### src/rtl/dds_nco_if.sv
`default_nettype none
// ============================================================================
// Module      : dds_nco_if
// Description : Frequency-word update handshake between the frequency
//               selector (master) and the NCO (slave).
//                 fre_k   : requested frequency control word
//                 fre_ld  : one-cycle strobe, capture fre_k as pending word
//                 fre_ack : one-cycle pulse, pending word became active
//                 step    : currently active frequency word
// Revision    : 1.0  initial release
// ============================================================================
interface dds_nco_if #(
  parameter int PHASE_W = 32
);
  logic [PHASE_W-1:0] fre_k;
  logic               fre_ld;
  logic               fre_ack;
  logic [PHASE_W-1:0] step;

  modport master (output fre_k, output fre_ld, input fre_ack, input step);
  modport slave  (input fre_k, input fre_ld, output fre_ack, output step);
endinterface
`default_nettype wire

### src/rtl/dds_nco.sv
`default_nettype none
// ============================================================================
// Module      : dds_nco
// Description : Numerically controlled oscillator. Phase accumulator with a
//               frequency-word update that only takes effect at phase wrap
//               (or immediately while the active step is zero), followed by a
//               3-stage quarter-wave sine/cosine lookup.
// Ports       : clk, rst        clock, synchronous active-high reset
//               i_en            accumulator advance enable
//               fre_if          frequency update handshake (slave side)
//               o_phase         accumulator value
//               o_wrap          pulse after an add that carried out
//               o_sin_out       signed sine sample
//               o_cos_out       signed cosine sample
//               o_out_valid     samples belong to an enabled accumulator cycle
// Revision    : 1.0  initial release
// ============================================================================
module dds_nco #(
  parameter int                 PHASE_W  = 32,
  parameter int                 LUT_AW   = 10,
  parameter int                 OUT_W    = 12,
  parameter logic [PHASE_W-1:0] FRE_INIT = 34360
) (
  input  wire logic                    clk,
  input  wire logic                    rst,
  input  wire logic                    i_en,
  dds_nco_if.slave                     fre_if,
  output logic        [PHASE_W-1:0]    o_phase,
  output logic                         o_wrap,
  output logic signed [OUT_W-1:0]      o_sin_out,
  output logic signed [OUT_W-1:0]      o_cos_out,
  output logic                         o_out_valid
);

  localparam int c_QW  = LUT_AW - 2;              // quarter-table address width
  localparam int c_QN  = 1 << c_QW;               // quarter-table entries
  localparam int c_AMP = (1 << (OUT_W - 1)) - 1;  // symmetric full scale
  localparam real c_PI = 3.14159265358979323846;

  // --------------------------------------------------------------------------
  // Phase accumulator and frequency-word update
  // --------------------------------------------------------------------------
  logic [PHASE_W-1:0] r_phase;
  logic [PHASE_W-1:0] r_step;
  logic [PHASE_W-1:0] r_pend;
  logic               r_pend_v;
  logic               r_wrap;
  logic               r_ack;

  logic [PHASE_W:0]   w_sum;
  logic               w_carry;
  logic               w_apply;

  assign w_sum   = {1'b0, r_phase} + {1'b0, r_step};
  assign w_carry = i_en & w_sum[PHASE_W];
  // A zero step never wraps, so it is replaced without waiting for a carry.
  assign w_apply = r_pend_v & (w_carry | (r_step == '0));

  always_ff @(posedge clk) begin
    if (rst) begin
      r_phase  <= '0;
      r_step   <= FRE_INIT;
      r_pend   <= '0;
      r_pend_v <= 1'b0;
      r_wrap   <= 1'b0;
      r_ack    <= 1'b0;
    end else begin
      r_wrap <= w_carry;
      r_ack  <= w_apply;
      if (i_en) begin
        r_phase <= w_sum[PHASE_W-1:0];   // carry cycle still uses the old step
      end
      if (w_apply) begin
        r_step   <= r_pend;
        r_pend_v <= 1'b0;
      end
      // Placed after the apply so a strobe in the apply cycle re-arms pending.
      if (fre_if.fre_ld) begin
        r_pend   <= fre_if.fre_k;
        r_pend_v <= 1'b1;
      end
    end
  end

  assign o_phase        = r_phase;
  assign o_wrap         = r_wrap;
  assign fre_if.step    = r_step;
  assign fre_if.fre_ack = r_ack;

  // --------------------------------------------------------------------------
  // Quarter-wave table, sampled at half-step offsets so the quadrant mirror
  // is exact and zero is never an entry: T[k] = round(A*sin(2pi(k+0.5)/N)).
  // --------------------------------------------------------------------------
  logic [OUT_W-2:0] w_tab [c_QN];

  generate
    for (genvar k = 0; k < c_QN; k++) begin : g_tab
      localparam real c_ANG = 2.0 * c_PI * (k + 0.5) / (4.0 * c_QN);
      assign w_tab[k] = (OUT_W-1)'($rtoi(c_AMP * $sin(c_ANG) + 0.5));
    end
  endgenerate

  // --------------------------------------------------------------------------
  // S1: table index for sine, cosine is a quarter turn ahead
  // --------------------------------------------------------------------------
  logic [LUT_AW-1:0] w_idx_s;
  logic [LUT_AW-1:0] w_idx_c;
  logic [LUT_AW-1:0] r_s1_idx_s;
  logic [LUT_AW-1:0] r_s1_idx_c;

  assign w_idx_s = r_phase[PHASE_W-1 -: LUT_AW];
  assign w_idx_c = w_idx_s + LUT_AW'(c_QN);

  // S2: mirror address in odd quadrants, remember sign for the lower half
  logic [c_QW-1:0]  w_adr_s;
  logic [c_QW-1:0]  w_adr_c;
  logic [OUT_W-2:0] r_s2_mag_s;
  logic [OUT_W-2:0] r_s2_mag_c;
  logic             r_s2_neg_s;
  logic             r_s2_neg_c;

  assign w_adr_s = r_s1_idx_s[c_QW] ? ~r_s1_idx_s[c_QW-1:0] : r_s1_idx_s[c_QW-1:0];
  assign w_adr_c = r_s1_idx_c[c_QW] ? ~r_s1_idx_c[c_QW-1:0] : r_s1_idx_c[c_QW-1:0];

  // S3: apply sign
  logic [OUT_W-1:0] w_ext_s;
  logic [OUT_W-1:0] w_ext_c;
  logic [OUT_W-1:0] r_sin;
  logic [OUT_W-1:0] r_cos;
  logic [2:0]       r_vld;

  assign w_ext_s = {1'b0, r_s2_mag_s};
  assign w_ext_c = {1'b0, r_s2_mag_c};

  always_ff @(posedge clk) begin
    if (rst) begin
      r_s1_idx_s <= '0;
      r_s1_idx_c <= '0;
      r_s2_mag_s <= '0;
      r_s2_mag_c <= '0;
      r_s2_neg_s <= 1'b0;
      r_s2_neg_c <= 1'b0;
      r_sin      <= '0;
      r_cos      <= '0;
      r_vld      <= '0;
    end else begin
      r_s1_idx_s <= w_idx_s;
      r_s1_idx_c <= w_idx_c;
      r_s2_mag_s <= w_tab[w_adr_s];
      r_s2_mag_c <= w_tab[w_adr_c];
      r_s2_neg_s <= r_s1_idx_s[LUT_AW-1];
      r_s2_neg_c <= r_s1_idx_c[LUT_AW-1];
      r_sin      <= r_s2_neg_s ? -w_ext_s : w_ext_s;
      r_cos      <= r_s2_neg_c ? -w_ext_c : w_ext_c;
      r_vld      <= {r_vld[1:0], i_en};
    end
  end

  assign o_sin_out   = r_sin;
  assign o_cos_out   = r_cos;
  assign o_out_valid = r_vld[2];

endmodule
`default_nettype wire

### src/flat_wrapper.sv
// flat-port wrapper written by rule: the top's interface ports become plain ports
module dds_nco_flat 
#(
  parameter int                 PHASE_W  = 32,
  parameter int                 LUT_AW   = 10,
  parameter int                 OUT_W    = 12,
  parameter logic [PHASE_W-1:0] FRE_INIT = 34360
)
  (clk, rst, i_en, o_phase, o_wrap, o_sin_out, o_cos_out, o_out_valid, fre_if_fre_k, fre_if_fre_ld, fre_if_fre_ack, fre_if_step);
  dds_nco_if #(.PHASE_W(PHASE_W)) fre_if_i ();
  input  wire logic clk;
  input  wire logic rst;
  input  wire logic i_en;
  output logic        [PHASE_W-1:0] o_phase;
  output logic o_wrap;
  output logic signed [OUT_W-1:0] o_sin_out;
  output logic signed [OUT_W-1:0] o_cos_out;
  output logic o_out_valid;
  input wire logic [$bits(fre_if_i.fre_k)-1:0] fre_if_fre_k;
  input wire logic [$bits(fre_if_i.fre_ld)-1:0] fre_if_fre_ld;
  output wire logic [$bits(fre_if_i.fre_ack)-1:0] fre_if_fre_ack;
  output wire logic [$bits(fre_if_i.step)-1:0] fre_if_step;
  assign fre_if_i.fre_k = fre_if_fre_k;
  assign fre_if_i.fre_ld = fre_if_fre_ld;
  assign fre_if_fre_ack = fre_if_i.fre_ack;
  assign fre_if_step = fre_if_i.step;
  dds_nco #(.PHASE_W(PHASE_W), .LUT_AW(LUT_AW), .OUT_W(OUT_W), .FRE_INIT(FRE_INIT)) u_core (.clk(clk), .rst(rst), .i_en(i_en), .fre_if(fre_if_i), .o_phase(o_phase), .o_wrap(o_wrap), .o_sin_out(o_sin_out), .o_cos_out(o_cos_out), .o_out_valid(o_out_valid));
endmodule
### config.mk
export PLATFORM = asap7
export DESIGN_NAME = dds_nco_flat
export DESIGN_NICKNAME = d
export VERILOG_FILES = /design/src/rtl/dds_nco_if.sv /design/src/rtl/dds_nco.sv /design/src/flat_wrapper.sv
export SDC_FILE = /design/constraint.sdc
export NUM_CORES = 1
export LEC_CHECK = 0
export BUFFER_PORTS_ARGS = -buffer_cell BUFx2_ASAP7_75t_R
export CELL_PAD_IN_SITES_DETAIL_PLACEMENT = 0
export CELL_PAD_IN_SITES_GLOBAL_PLACEMENT = 1
export CORE_ASPECT_RATIO = 1.4
export CORE_UTILIZATION = 30
export CORNER = BC
export CTS_CLUSTER_SIZE = 12
export DETAILED_ROUTE_END_ITERATION = 6
export GPL_ROUTABILITY_DRIVEN = 0
export GPL_TIMING_DRIVEN = 0
export PLACE_DENSITY_LB_ADDON = 0.2
export SETUP_SLACK_MARGIN = 30.0
export SYNTH_ARGS = -nofsm -noshare
export SYNTH_HDL_FRONTEND = slang
export SYNTH_SLANG_ARGS = --single-unit
export TNS_END_PERCENT = 10
### constraint.sdc
# times in ps, capacitances in fF
create_clock -name clk -period 505 [get_ports clk]
set_input_delay 101 -clock clk [delete_from_list [all_inputs] [get_ports clk]]
set_output_delay 101 -clock clk [all_outputs]
set_load 1 [all_outputs]
### Yosys cells after proc, flatten, opt, wreduce, memory -nomap -nowiden

Memories as Yosys holds them, arrays and structs flattened. A register that Yosys moved wholly into a read port is not among the register bits.
Index checks and enable logic that the tools add are counted.

| operators by class | value |
|---|---|
| bitwise operators | 9 |
| reductions and logical operators | 4 |
| add/subtract/negate cells | 4 |
| multiplexer cells | 6 |

Operator list:

| kind | count |
|---|---|
| $add 32x32->33 | 1 |
| $logic_not 32->1 | 1 |
| $neg 11->12 | 2 |
| $mux 11 | 2 |
| $not 8->9 | 2 |
| $mux 8 | 2 |
| $not 8->8 | 2 |
| $add 10x9->10 const B | 1 |
| $reduce_or 2->1 | 2 |
| $and 1x1->1 | 2 |
| $mux 1 | 2 |
| $not 1->1 | 2 |
| $reduce_bool 2->1 | 1 |
| $or 1x1->1 | 1 |

| word-level totals | value |
|---|---|
| memories | 2 |
| input port bits | 36 |
| word-level logic and storage cells | 40 |
| bits in read-only memories | 5632 |
| register bits after elaboration | 148 |
| output and inout port bits | 91 |

Memory list:

| memory | depth | width | rd ports | clocked after Yosys merged registers in | wr ports | line | text |
|---|---|---|---|---|---|---|---|
| (name not given) | 256 | 11 | 1 | 1 | 0 | dds_nco.sv:150 | `r_s2_mag_c <= w_tab[w_adr_c];` |
| (name not given) | 256 | 11 | 1 | 1 | 0 | dds_nco.sv:149 | `r_s2_mag_s <= w_tab[w_adr_s];` |

### Logic depth before layout (Yosys ltp)

Gate-level depths: netlist of the first run.

| depth | value |
|---|---|
| depth after elaboration | 6 |
| gate-level depth with buffers | 13 |
| depth with buffers taken out | 11 |

### Worst setup path before layout of the first run

OpenSTA, ideal clock, no wires.

| timing | value |
|---|---|
| path kind | register to register |
| from | reg u_core.r_s1_idx_c[2] |
| to | reg u_core.r_s2_mag_c[2] |
| setup time | 10.1 ps |
| slack | 193.5 ps |
| data arrival time | 301.4 ps |
| cell stages (with the launch flop) | 14 |
| period minus slack after synthesis | 311.5 ps |
| cell sequence | DFFHQNx1 > BUFx4f > XNOR2x2 > INVx2 > BUFx4f > BUFx3 > BUFx3 > FAx1 > NAND2x1 > OA211x2 > AO21x1 > AO21x1 > AO21x1 > OA211x2 |

| on the way | value |
|---|---|
| cells in the longest elaborated chain, start to end | 3 |

Ends and longest elaborated chain:

| element | line | text |
|---|---|---|
| start, declared | dds_nco.sv:109 | `logic [LUT_AW-1:0] r_s1_idx_c;` |
| start signal, assigned | dds_nco.sv:148 | `r_s1_idx_c <= w_idx_c;` |
| $not 8->8 | dds_nco.sv:123 | `assign w_adr_c = r_s1_idx_c[c_QW] ? ~r_s1_idx_c[c_QW-1:0] : r_s1_idx_c[c_QW-1:0];` |
| $mux 8 * | dds_nco.sv:123 |  |
| $not 8->9 (implied by the code) * | dds_nco.sv:150 |  |
| end, declared | dds_nco.sv:118 | `logic [OUT_W-2:0] r_s2_mag_c;` |

Every way passes the cells marked *; elsewhere a longest branch is shown, timed or not.
A chain may end at the register's enable or synchronous reset.

### Worst setup path in the final report of the first run

Same ends and word-level chain as after synthesis.

==> flow_summary.toml, run 1 <==
[finish]
nets = 2083
final_core_util_pct = 33.5
multiInputGateArea_um2 = 151
drive_gt1_share_pct = 44.5
n_fill_cell = 3585
syn2layout_area_growth_pct = 10.8
diodes = 0
regArea_um2 = 47.2

[drt]
ant_nets = 0
wl_um = 8190
post-route-drc-count = 0
first_pass_iters = 6
vias_per_cell = 8.63
drtIter0Drc = 532
wire_per_inst_um = 3.57
vias = 19800

[floorplan]
die_height_um = 34.1
fp.coreArea_um2 = 729
fp-row-count = 118
die_x_um = 24.9
initial_utilization_pct = 30.3
dieArea_um2 = 850
ios = 127

[timing]
fin_skew_ps = 7.15
max_freq_mhz = 2760
final_hold_viol_count = 0
min_period_ps = 362
hold_slack_ps = 30.5
slew_headroom_pct = 74.7
tightest_slew_ps = 81.0
rsz0062_at_grt = "false"
setup_viol = 0
setup_tns_ps = 0
maxSlewViolCount = 0
period_share_pct = 71.8

[synth]
netlist_area_um2 = 221
synth.most_common_cell = "AO21x1"
syn_nets = 1939
synth_top_area_share_pct = 21.4
yosysTopAreaCell = "DFFHQNx1"
yosys_warnings = 1
synth_area_leaders = "DFFHQNx1 21%, AO21x1 8.0%, OA211x2 7.2%"
syn_area_per_cell_um2 = 0.116
async_reset_ff_share_pct = 0
synth_seq_area_share_pct = 21.4
synth_cell_types = 48
synthCells = 1901
ys.flop_type = "DFFHQNx1"
synthTopCellsByCount = "201 x AO21x1, 162 x DFFHQNx1, 156 x NAND2x1, 151 x BUFx2, 136 x OA211x2"
ys_seq_elements = 162

[job]
maxCapViolations = 0

[global_routing]
grtUsageTotal_pct = 11.3
grt_pass1_wl_um = 11500
grt_pass1_vias = 17600
grt_max_degree = 17
grt_overflow = 0

[placement]
port_buffers = 125
place_hpwl_um = 6460

[clock_tree]
cts_buffers = 17
path_clk_slew_ps = 12
h-tree-depth = 4
clock_path_buffers = 2
cts_tree = "built"
cts_sinks = 162
post_cts_resized = 0
postCtsSetupBuffers = 0
clkLatencyLatePin_ps = 62
hold_buffers = 0
cts-root-buf = "BUFx8"

[worst_setup_path]
cp_slowest_cell = "FAx1"
slowest_delay_ps = 60
crit_path_start_kind = "flip-flop"
cp_common_cell = "AO21x1"
cp_data_required_time_ps = 559
critPathKind = "reg -> reg"
path_max_fanout = 10
path_cells = "BUFx4f, XNOR2x2, INVx2, BUFx4f, BUFx3, BUFx3, FAx1, NAND2x1, OA211x2, AO21x1, AO21x1, AO21x1, OA211x2"
endpoint_kind = "flip-flop"
arrival_ps = 416
path_delay_family = "buffers and inverters"
worst-path-buf-inv = 5

[power]
power_density_nw_per_um2 = 5820
peakVddDrop_mv = 2.75
p_leak_nw = 178

[run_status]
status = "finished clean"

[worst_hold_path]
hp-class = "reg -> reg"
final cells by class:
cell class	count	share of cell area [%]
Multi-Input combinational cell	1412	61.8
Sequential cell	162	19.3
Buffer	202	6.83
Timing Repair Buffer	125	3.73
Clock buffer	24	2.81
Tap cell	236	2.81
Inverter	125	2.29
Clock inverter	8	0.370
routing by layer:
metal	GRT usage, %	wire, um
M2	20.8	2570
M7	0.144	11
M3	27.0	4480
M4	1.89	662
M6	0	0
M5	4.13	467
final timing paths:
| check | from | endpoint | slack, ps | cells after the start |
|---|---|---|---|---|
| max reg2reg | u_core.r_s1_idx_c[2]$_SDFF_PP0_ | u_core.r_s2_mag_c[2]$_SDFF_PP0_ | 143 | 13 |
| min reg2reg | u_core.r_s1_idx_c[9]$_SDFF_PP0_ | u_core.r_s2_neg_c$_SDFF_PP0_ | 30 | 1 |
| max | u_core.r_s1_idx_c[2]$_SDFF_PP0_ | u_core.r_s2_mag_c[2]$_SDFF_PP0_ | 143 | 13 |
| min | u_core.r_s1_idx_c[9]$_SDFF_PP0_ | u_core.r_s2_neg_c$_SDFF_PP0_ | 30 | 1 |
layout by cell type, fill, tap and decap left out, types with 6 or more instances in the layout:
master,Yosys,final
INVx1,119,119
DFFHQNx1,162,162
AO22x1,10,10
AO221x1,52,52
BUFx2,151,276
XOR2x2,54,54
BUFx6f,8,8
OR4x1,18,18
AO32x1,26,26
BUFx3,32,32
AOI21x1,39,39
AND5x1,7,7
OR3x1,90,90
AOI211x1,20,20
OR2x2,31,31
OA222x2,6,6
OAI21x1,48,48
OA211x2,136,136
AND3x1,96,96
NOR2x1,48,48
AO21x1,201,201
NAND2x1,156,156
INVx3,1,6
OA21x2,111,111
AO222x2,6,6
OA22x2,6,6
AND2x2,111,111
MAJx2,25,25
BUFx16f,0,16
BUFx4f,8,12
XNOR2x2,52,52
AND4x1,31,31
logic make-up (layout without fill, tap and decap cells):
logic type | count (synthesis) | in the layout | synth area share (%)
flops | 162 | 162 | 21.4
simple gates | 597 | 597 | 24.3
compound gates | 679 | 679 | 34.6
xor+xnor | 109 | 109 | 7.94
fa+ha+maj | 27 | 27 | 1.67
buf+inv | 327 | 484 | 10.1
through the flow:
step | instances | setup slack (ps) | total power, mW | instance area [um2]
2_1_floorplan | 1901 | 193 | 0.752 | 221
3_3_place_gp | 2262 | 143 | 0.809 | 237
3_5_place_dp | 2262 | 148 | 0.807 | 237
4_1_cts | 2294 | 153 | 1.43 | 245
5_1_grt | 2294 | 139 | 1.45 | 245
6_report | 2294 | 143 | 1.42 | 245
where the power goes:
part | internal [mW] | leakage [nW] | total (mW) | switching, mW
Clock | 0.397 | 7.38 | 0.627 | 0.230
Combinational | 0.131 | 145 | 0.279 | 0.148
Sequential | 0.504 | 26.1 | 0.517 | 0.0129
Total | 1.03 | 178 | 1.42 | 0.390
state kept, by name, indices dropped and copies added (netlist names), 2 cells and up:
name,count
u_core.fre_if.step,32
u_core.o_cos_out,12
u_core.o_phase,32
u_core.o_sin_out,12
u_core.r_pend,32
u_core.r_s1_idx_c,10
u_core.r_s1_idx_s,2
u_core.r_s2_mag_c,11
u_core.r_s2_mag_s,11
u_core.r_vld,3
No activity file was read; power rests on OpenSTA's default activity.
==> run 2: changes to the inputs <==
- ABC_AREA: not set -> 1
- clock period: 505 -> 311 ps (I/O delays scaled with it)
==> run 2 against run 1 <==
Net effect:
- non-clock buffer count fell by 80
- total power rose by 130%
- synthesized cell count up 0.63%
- utilization up 0.41 points
- sequential power up 80%
- clock power grew 64%
- sequential cell count did not move
- routed wire length decreased by 18%
- critical path type unchanged
==> flow_summary.toml, run 2 <==
[run_status]
status = "finished clean"

[finish]
drive_gt1_share_pct = 30.1
layout_commonest_cell = "INVx1"
final_cell_mix = "229 x INVx1, 217 x NAND2x1, 214 x NOR2x1, 206 x BUFx2, 194 x AO21x1"
diodes = 0
final_core_util_pct = 33.9
syn2layout_area_growth_pct = 11.8
nets = 2107

[worst_setup_path]
r2r_cells = 11
crit_path_start_kind = "flip-flop"
r2r_start = "u_core.r_s1_idx_c[8]$_SDFF_PP0_"
worstReg2RegEnd = "u_core.r_s2_mag_c[4]$_SDFF_PP0_"
arrival_ps = 327
regToRegSetupSlack_ps = 34
endpoint_kind = "flip-flop"
cp_data_required_time_ps = 361
path_max_fanout = 10
startpoint = "u_core.r_s1_idx_c[8]$_SDFF_PP0_"
critPathKind = "reg -> reg"

[synth]
synthTopCellsByCount = "231 x INVx1, 217 x NAND2x1, 214 x NOR2x1, 194 x AO21x1, 164 x AOI21x1"
synth_top_area_share_pct = 22.0
ys.flop_type = "DFFHQNx1"
synth_cell_types = 38
ys_seq_elements = 162
synthCells = 1913
async_reset_ff_share_pct = 0
syn_area_per_cell_um2 = 0.112
yosys_warnings = 1
netlist_area_um2 = 215
yosysTopAreaCell = "DFFHQNx1"
synth.most_common_cell = "INVx1"
synth_seq_area_share_pct = 22.0
synth_area_leaders = "DFFHQNx1 22%, AOI21x1 8.9%, NAND2x1 8.8%"
syn_nets = 1951

[timing]
rsz0062_at_grt = "true"
min_period_ps = 277
period_share_pct = 89.2
fin_skew_ps = 10.2
max_freq_mhz = 3600
final_hold_viol_count = 0
slew_headroom_pct = 75.5
setup_tns_ps = 0
hold_slack_ps = 10.6
setup_viol = 0
maxSlewViolCount = 0
tightest_slew_ps = 78.3

[drt]
vias_per_cell = 7.32
wl_um = 6720
wire_per_inst_um = 2.91
post-route-drc-count = 0
wl_m3_um = 3830
vias = 16900
wl_m2_um = 2250
ant_nets = 0
first_pass_iters = 4
drtIter0Drc = 229
wl_m4_um = 436

[floorplan]
dieArea_um2 = 828
die_x_um = 24.6
fp-row-count = 116
initial_utilization_pct = 30.4
die_height_um = 33.6
fp.coreArea_um2 = 707
ios = 127

[clock_tree]
cts-root-buf = "BUFx8"
hold_buffers = 0
clkLatencyLatePin_ps = 65
cts_sinks = 162
cts_tree = "built"
h-tree-depth = 4
cts_buffers = 17
path_clk_slew_ps = 16
clock_path_buffers = 2

[worst_hold_path]
min_to = "u_core.r_pend[3]$_SDFFE_PP0P_"
timing.hold.worst.start = "fre_if_fre_k[3]"
hp-class = "in -> reg"
whs_path_depth = 2

[global_routing]
grt_pass1_vias = 15800
grt_max_degree = 17
grt_overflow = 0
grtUsageTotal_pct = 9.63
grt_pass1_wl_um = 9670

[power]
p_leak_nw = 155
peakVddDrop_mv = 6.08
power_density_nw_per_um2 = 13900

[placement]
place_hpwl_um = 5470
port_buffers = 123

[job]
maxCapViolations = 0
[run 2: cell count changes in the layout (fill, tap and decap cells not counted), moves of 49 or more]
cell,before,now
NAND2x1,156,217
OA211x2,136,9
INVx1,119,229
AO221x1,52,3
NOR2x1,48,214
AND2x2,111,50
BUFx2,276,206
AOI21x1,39,164
OAI21x1,48,127
OR3x1,90,9
[run 2: per-layer routing]
layer / global-route usage (%) / part of all wire [%]
M4: 2.10 / 6.5
M7: 0 / 0
M6: 0 / 0.045
M3: 23.4 / 57
M5: 2.28 / 2.9
M2: 18.2 / 34
[run 2: layout make-up]
type                            count  area [um2]
Clock buffer                       21        6.49
Tap cell                          232        6.77
Fill cell                        3488         467
Timing Repair Buffer              137        10.2
Clock inverter                     10        1.66
Sequential cell                   162        47.3
Multi-Input combinational cell   1399         147
Buffer                            110        9.21
Inverter                          242        10.8
[run 2: power by group]
part / switching [mW] / internal, mW / leakage, nW
Clock: 0.396 / 0.629 / 7.38
Sequential: 0.0554 / 0.877 / 26.2
Combinational: 0.816 / 0.555 / 122
Total: 1.27 / 2.06 / 155
[run 2: worst max-delay path by stage]
stage / slack [ps] / cells after the start / to
floorplan: 43 / 10 / u_core.r_s2_mag_c[4]$_SDFF_PP0_
global placement: 11 / 13 / u_core.fre_if.step[24]$_SDFFE_PP0P_
detailed placement: 11 / 13 / u_core.fre_if.step[24]$_SDFFE_PP0P_
CTS: 27 / 13 / u_core.fre_if.step[12]$_SDFFE_PP0P_
global route: 26 / 11 / u_core.r_s2_mag_c[4]$_SDFF_PP0_
finish: 34 / 11 / u_core.r_s2_mag_c[4]$_SDFF_PP0_
[run 2: logic make-up after synthesis]
logic type,share of synthesized area (%)
AO/OA/AOI/OAI,32.9
flip-flops,22.0
buffers and inverters,9.27
adder cells (fa/ha/maj),0.374
XOR/XNOR,7.04
AND/OR/NAND/NOR,28.4
[run 2: what timing repair did]
action	4_1_cts	5_1_grt
endpoints found under the setup margin	31	32
setup buffers	5	9
gates cloned	0	0
gates resized for setup	4	5
pin swaps	3	4
[run 2: through the flow]
stage / instances / setup WS, ps / power (mW) / instance area (um2)
finish: 2313 / 33.6 / 3.33 / 240
global route: 2313 / 25.6 / 3.42 / 240
CTS: 2304 / 26.9 / 3.34 / 239
detailed placement: 2268 / 11.3 / 2.31 / 230
global placement: 2268 / 11.4 / 2.32 / 230
floorplan: 1913 / 43.4 / 2.08 / 215
[run 2: worst max-delay path, stage by stage, from the launching register on]
cell and delay (ps):
DFFHQNx1 43, BUFx6f 20, XOR2x2 34, BUFx4f 24
FAx1 48, BUFx3 22, OAI21x1 10, AO21x1 16
OAI22x1 10, AOI21x1 14, OAI21x1 10, NOR2x1 11
==> run 3: changes to the inputs <==
- SETUP_SLACK_MARGIN: 30.0 -> 50.0
==> run 3 against run 2 <==
Net effect:
- die area unchanged
- critical path depth unchanged
- sequential share of layout area down 0.18 points
- combinational power about the same
- cell area up 1.5%
- clock skew down 1.7 ps
- fmax up 4.9%
- routed wire length about the same
- via count up 0.21%
- total power down 0.14%
- hold slack better by 1.0 ps
- largest cell class unchanged
==> flow_summary.toml, run 3 (synthesis gave the netlist of run 2 again) <==
[timing]
period_share_pct = 85.0
rsz0062_at_grt = "true"
slew_headroom_pct = 77.1
maxSlewViolCount = 0
min_period_ps = 264
fin_skew_ps = 8.50
setup_tns_ps = 0
tightest_slew_ps = 73.2
setup_viol = 0
final_hold_viol_count = 0
max_freq_mhz = 3780

[run_status]
status = "finished clean"

[power]
power_density_nw_per_um2 = 13600
peakVddDrop_mv = 6.39
p_leak_nw = 160

[drt]
wire_per_inst_um = 2.87
first_pass_iters = 4
wl_um = 6720
ant_nets = 0
vias = 17000
vias_per_cell = 7.25
drtIter0Drc = 263
post-route-drc-count = 0

[worst_setup_path]
cp_data_required_time_ps = 364
r2r_start = "u_core.r_s1_idx_c[8]$_SDFF_PP0_"
endpoint_kind = "flip-flop"
crit_path_start_kind = "flip-flop"
arrival_ps = 317
critPathKind = "reg -> reg"
startpoint = "u_core.r_s1_idx_c[8]$_SDFF_PP0_"
path_max_fanout = 9

[finish]
final_cell_mix = "228 x INVx1, 210 x NOR2x1, 207 x NAND2x1, 202 x BUFx2, 194 x AO21x1"
n_fill_cell = 3553
multiInputGateArea_um2 = 148
layout_commonest_cell = "INVx1"
regArea_um2 = 47.6
nets = 2136
instances_no_fill = 2342
syn2layout_area_growth_pct = 13.5
diodes = 0
drive_gt1_share_pct = 32.8

[global_routing]
grt_pass1_wl_um = 9690
grt_max_degree = 17
grtUsageTotal_pct = 9.64
grt_overflow = 0
grt_pass1_vias = 15900

[worst_hold_path]
hp-class = "in -> reg"
timing.hold.worst.start = "fre_if_fre_k[7]"

[clock_tree]
h-tree-depth = 4
hold_buffers = 0
cts_sinks = 162
clkLatencyLatePin_ps = 64
cts_buffers = 17
cts-root-buf = "BUFx8"
path_clk_slew_ps = 14
cts_tree = "built"
clock_path_buffers = 2

[floorplan]
die_height_um = 33.6
initial_utilization_pct = 30.4
die_x_um = 24.6
fp-row-count = 116
dieArea_um2 = 828
ios = 127
fp.coreArea_um2 = 707

[placement]
place_hpwl_um = 5430
dp_cells = 2268
port_buffers = 123

[job]
maxCapViolations = 0
run 3: cell types whose count changed in the layout (fill, tap and decap cells not counted), moves of 10 or more:
| cell | delta |
|---|---|
| BUFx3 | +30 |
| DFFHQNx1 | -20 |
| DFFHQNx2 | +20 |
| NAND2x1 | -10 |
| NAND2x2 | +10 |
run 3: report_power, final:
part / internal, mW / switching (mW) / leakage, nW / total [mW]
clock: 0.591 / 0.397 / 7.04 / 0.988
sequential: 0.878 / 0.0541 / 27.0 / 0.932
combinational: 0.577 / 0.826 / 126 / 1.40
total: 2.05 / 1.28 / 160 / 3.32
run 3: metal layers:
| metal | global-route usage (%) | share of wire [%] | routed length (um) | up-vias |
|---|---|---|---|---|
| M7 | 0.260 | 0.33 | 22 | - |
| M6 | 0 | 0.030 | 2 | 5 |
| M5 | 2.47 | 3.3 | 222 | 6 |
| M4 | 1.91 | 6.5 | 436 | 181 |
| M3 | 23.4 | 57 | 3850 | 865 |
| M2 | 18.0 | 33 | 2190 | 9314 |
| M1 | - | - | - | 6600 |
run 3: critical path, stage by stage, from the launching register on:
cell	delay, ps
DFFHQNx1	44
BUFx3	17
XNOR2x2	32
BUFx6f	18
NAND2x2	19
AO21x1	28
AND3x2	30
NOR2x1	13
NAND2x1	12
AOI21x1	10
AOI211x1	14
NOR2x1	15
run 3: layout make-up:
| type | instances | share of cell area (%) |
|---|---|---|
| inverter | 242 | 4.44 |
| multi-input combinational | 1399 | 60.9 |
| sequential | 162 | 19.5 |
| timing repair buffer | 166 | 5.27 |
| buffer | 110 | 3.94 |
| clock inverter | 11 | 0.634 |
| clock buffer | 20 | 2.50 |
| tap | 232 | 2.78 |
run 3: path summary, 6_finish.rpt:
check	end	slack [ps]	cells past startpoint
worst max-delay path	u_core.r_s2_mag_c[0]$_SDFF_PP0_	47	11
worst min-delay path	u_core.r_pend[7]$_SDFFE_PP0P_	12	2
worst max register to register	u_core.r_s2_mag_c[0]$_SDFF_PP0_	47	11
worst min register to register	u_core.r_vld[2]$_SDFF_PP0_	30	1
run 3: timing repair:
action                     4_1_cts  5_1_grt
pin swaps                       10       10
resized for setup               21       34
gates cloned                     0        1
setup endpoints to repair       50       54
setup buffers                   14       28
run 3: metrics by stage:
| step | utilization (%) | cell area [um2] | hold slack, ps | power [mW] | worst slack (ps) |
|---|---|---|---|---|---|
| 5_1_grt | 34.5 | 244 | 7.78 | 3.42 | 43.3 |
| 3_3_place_gp | 32.6 | 230 | 33.7 | 2.31 | 18.4 |
| 4_1_cts | 34.0 | 240 | 4.27 | 3.31 | 45.7 |
| 3_5_place_dp | 32.6 | 230 | 33.4 | 2.31 | 17.0 |
| 2_1_floorplan | - | 215 | 32.8 | 2.08 | 45.8 |
| 6_report | 34.5 | 244 | 11.6 | 3.32 | 46.6 |
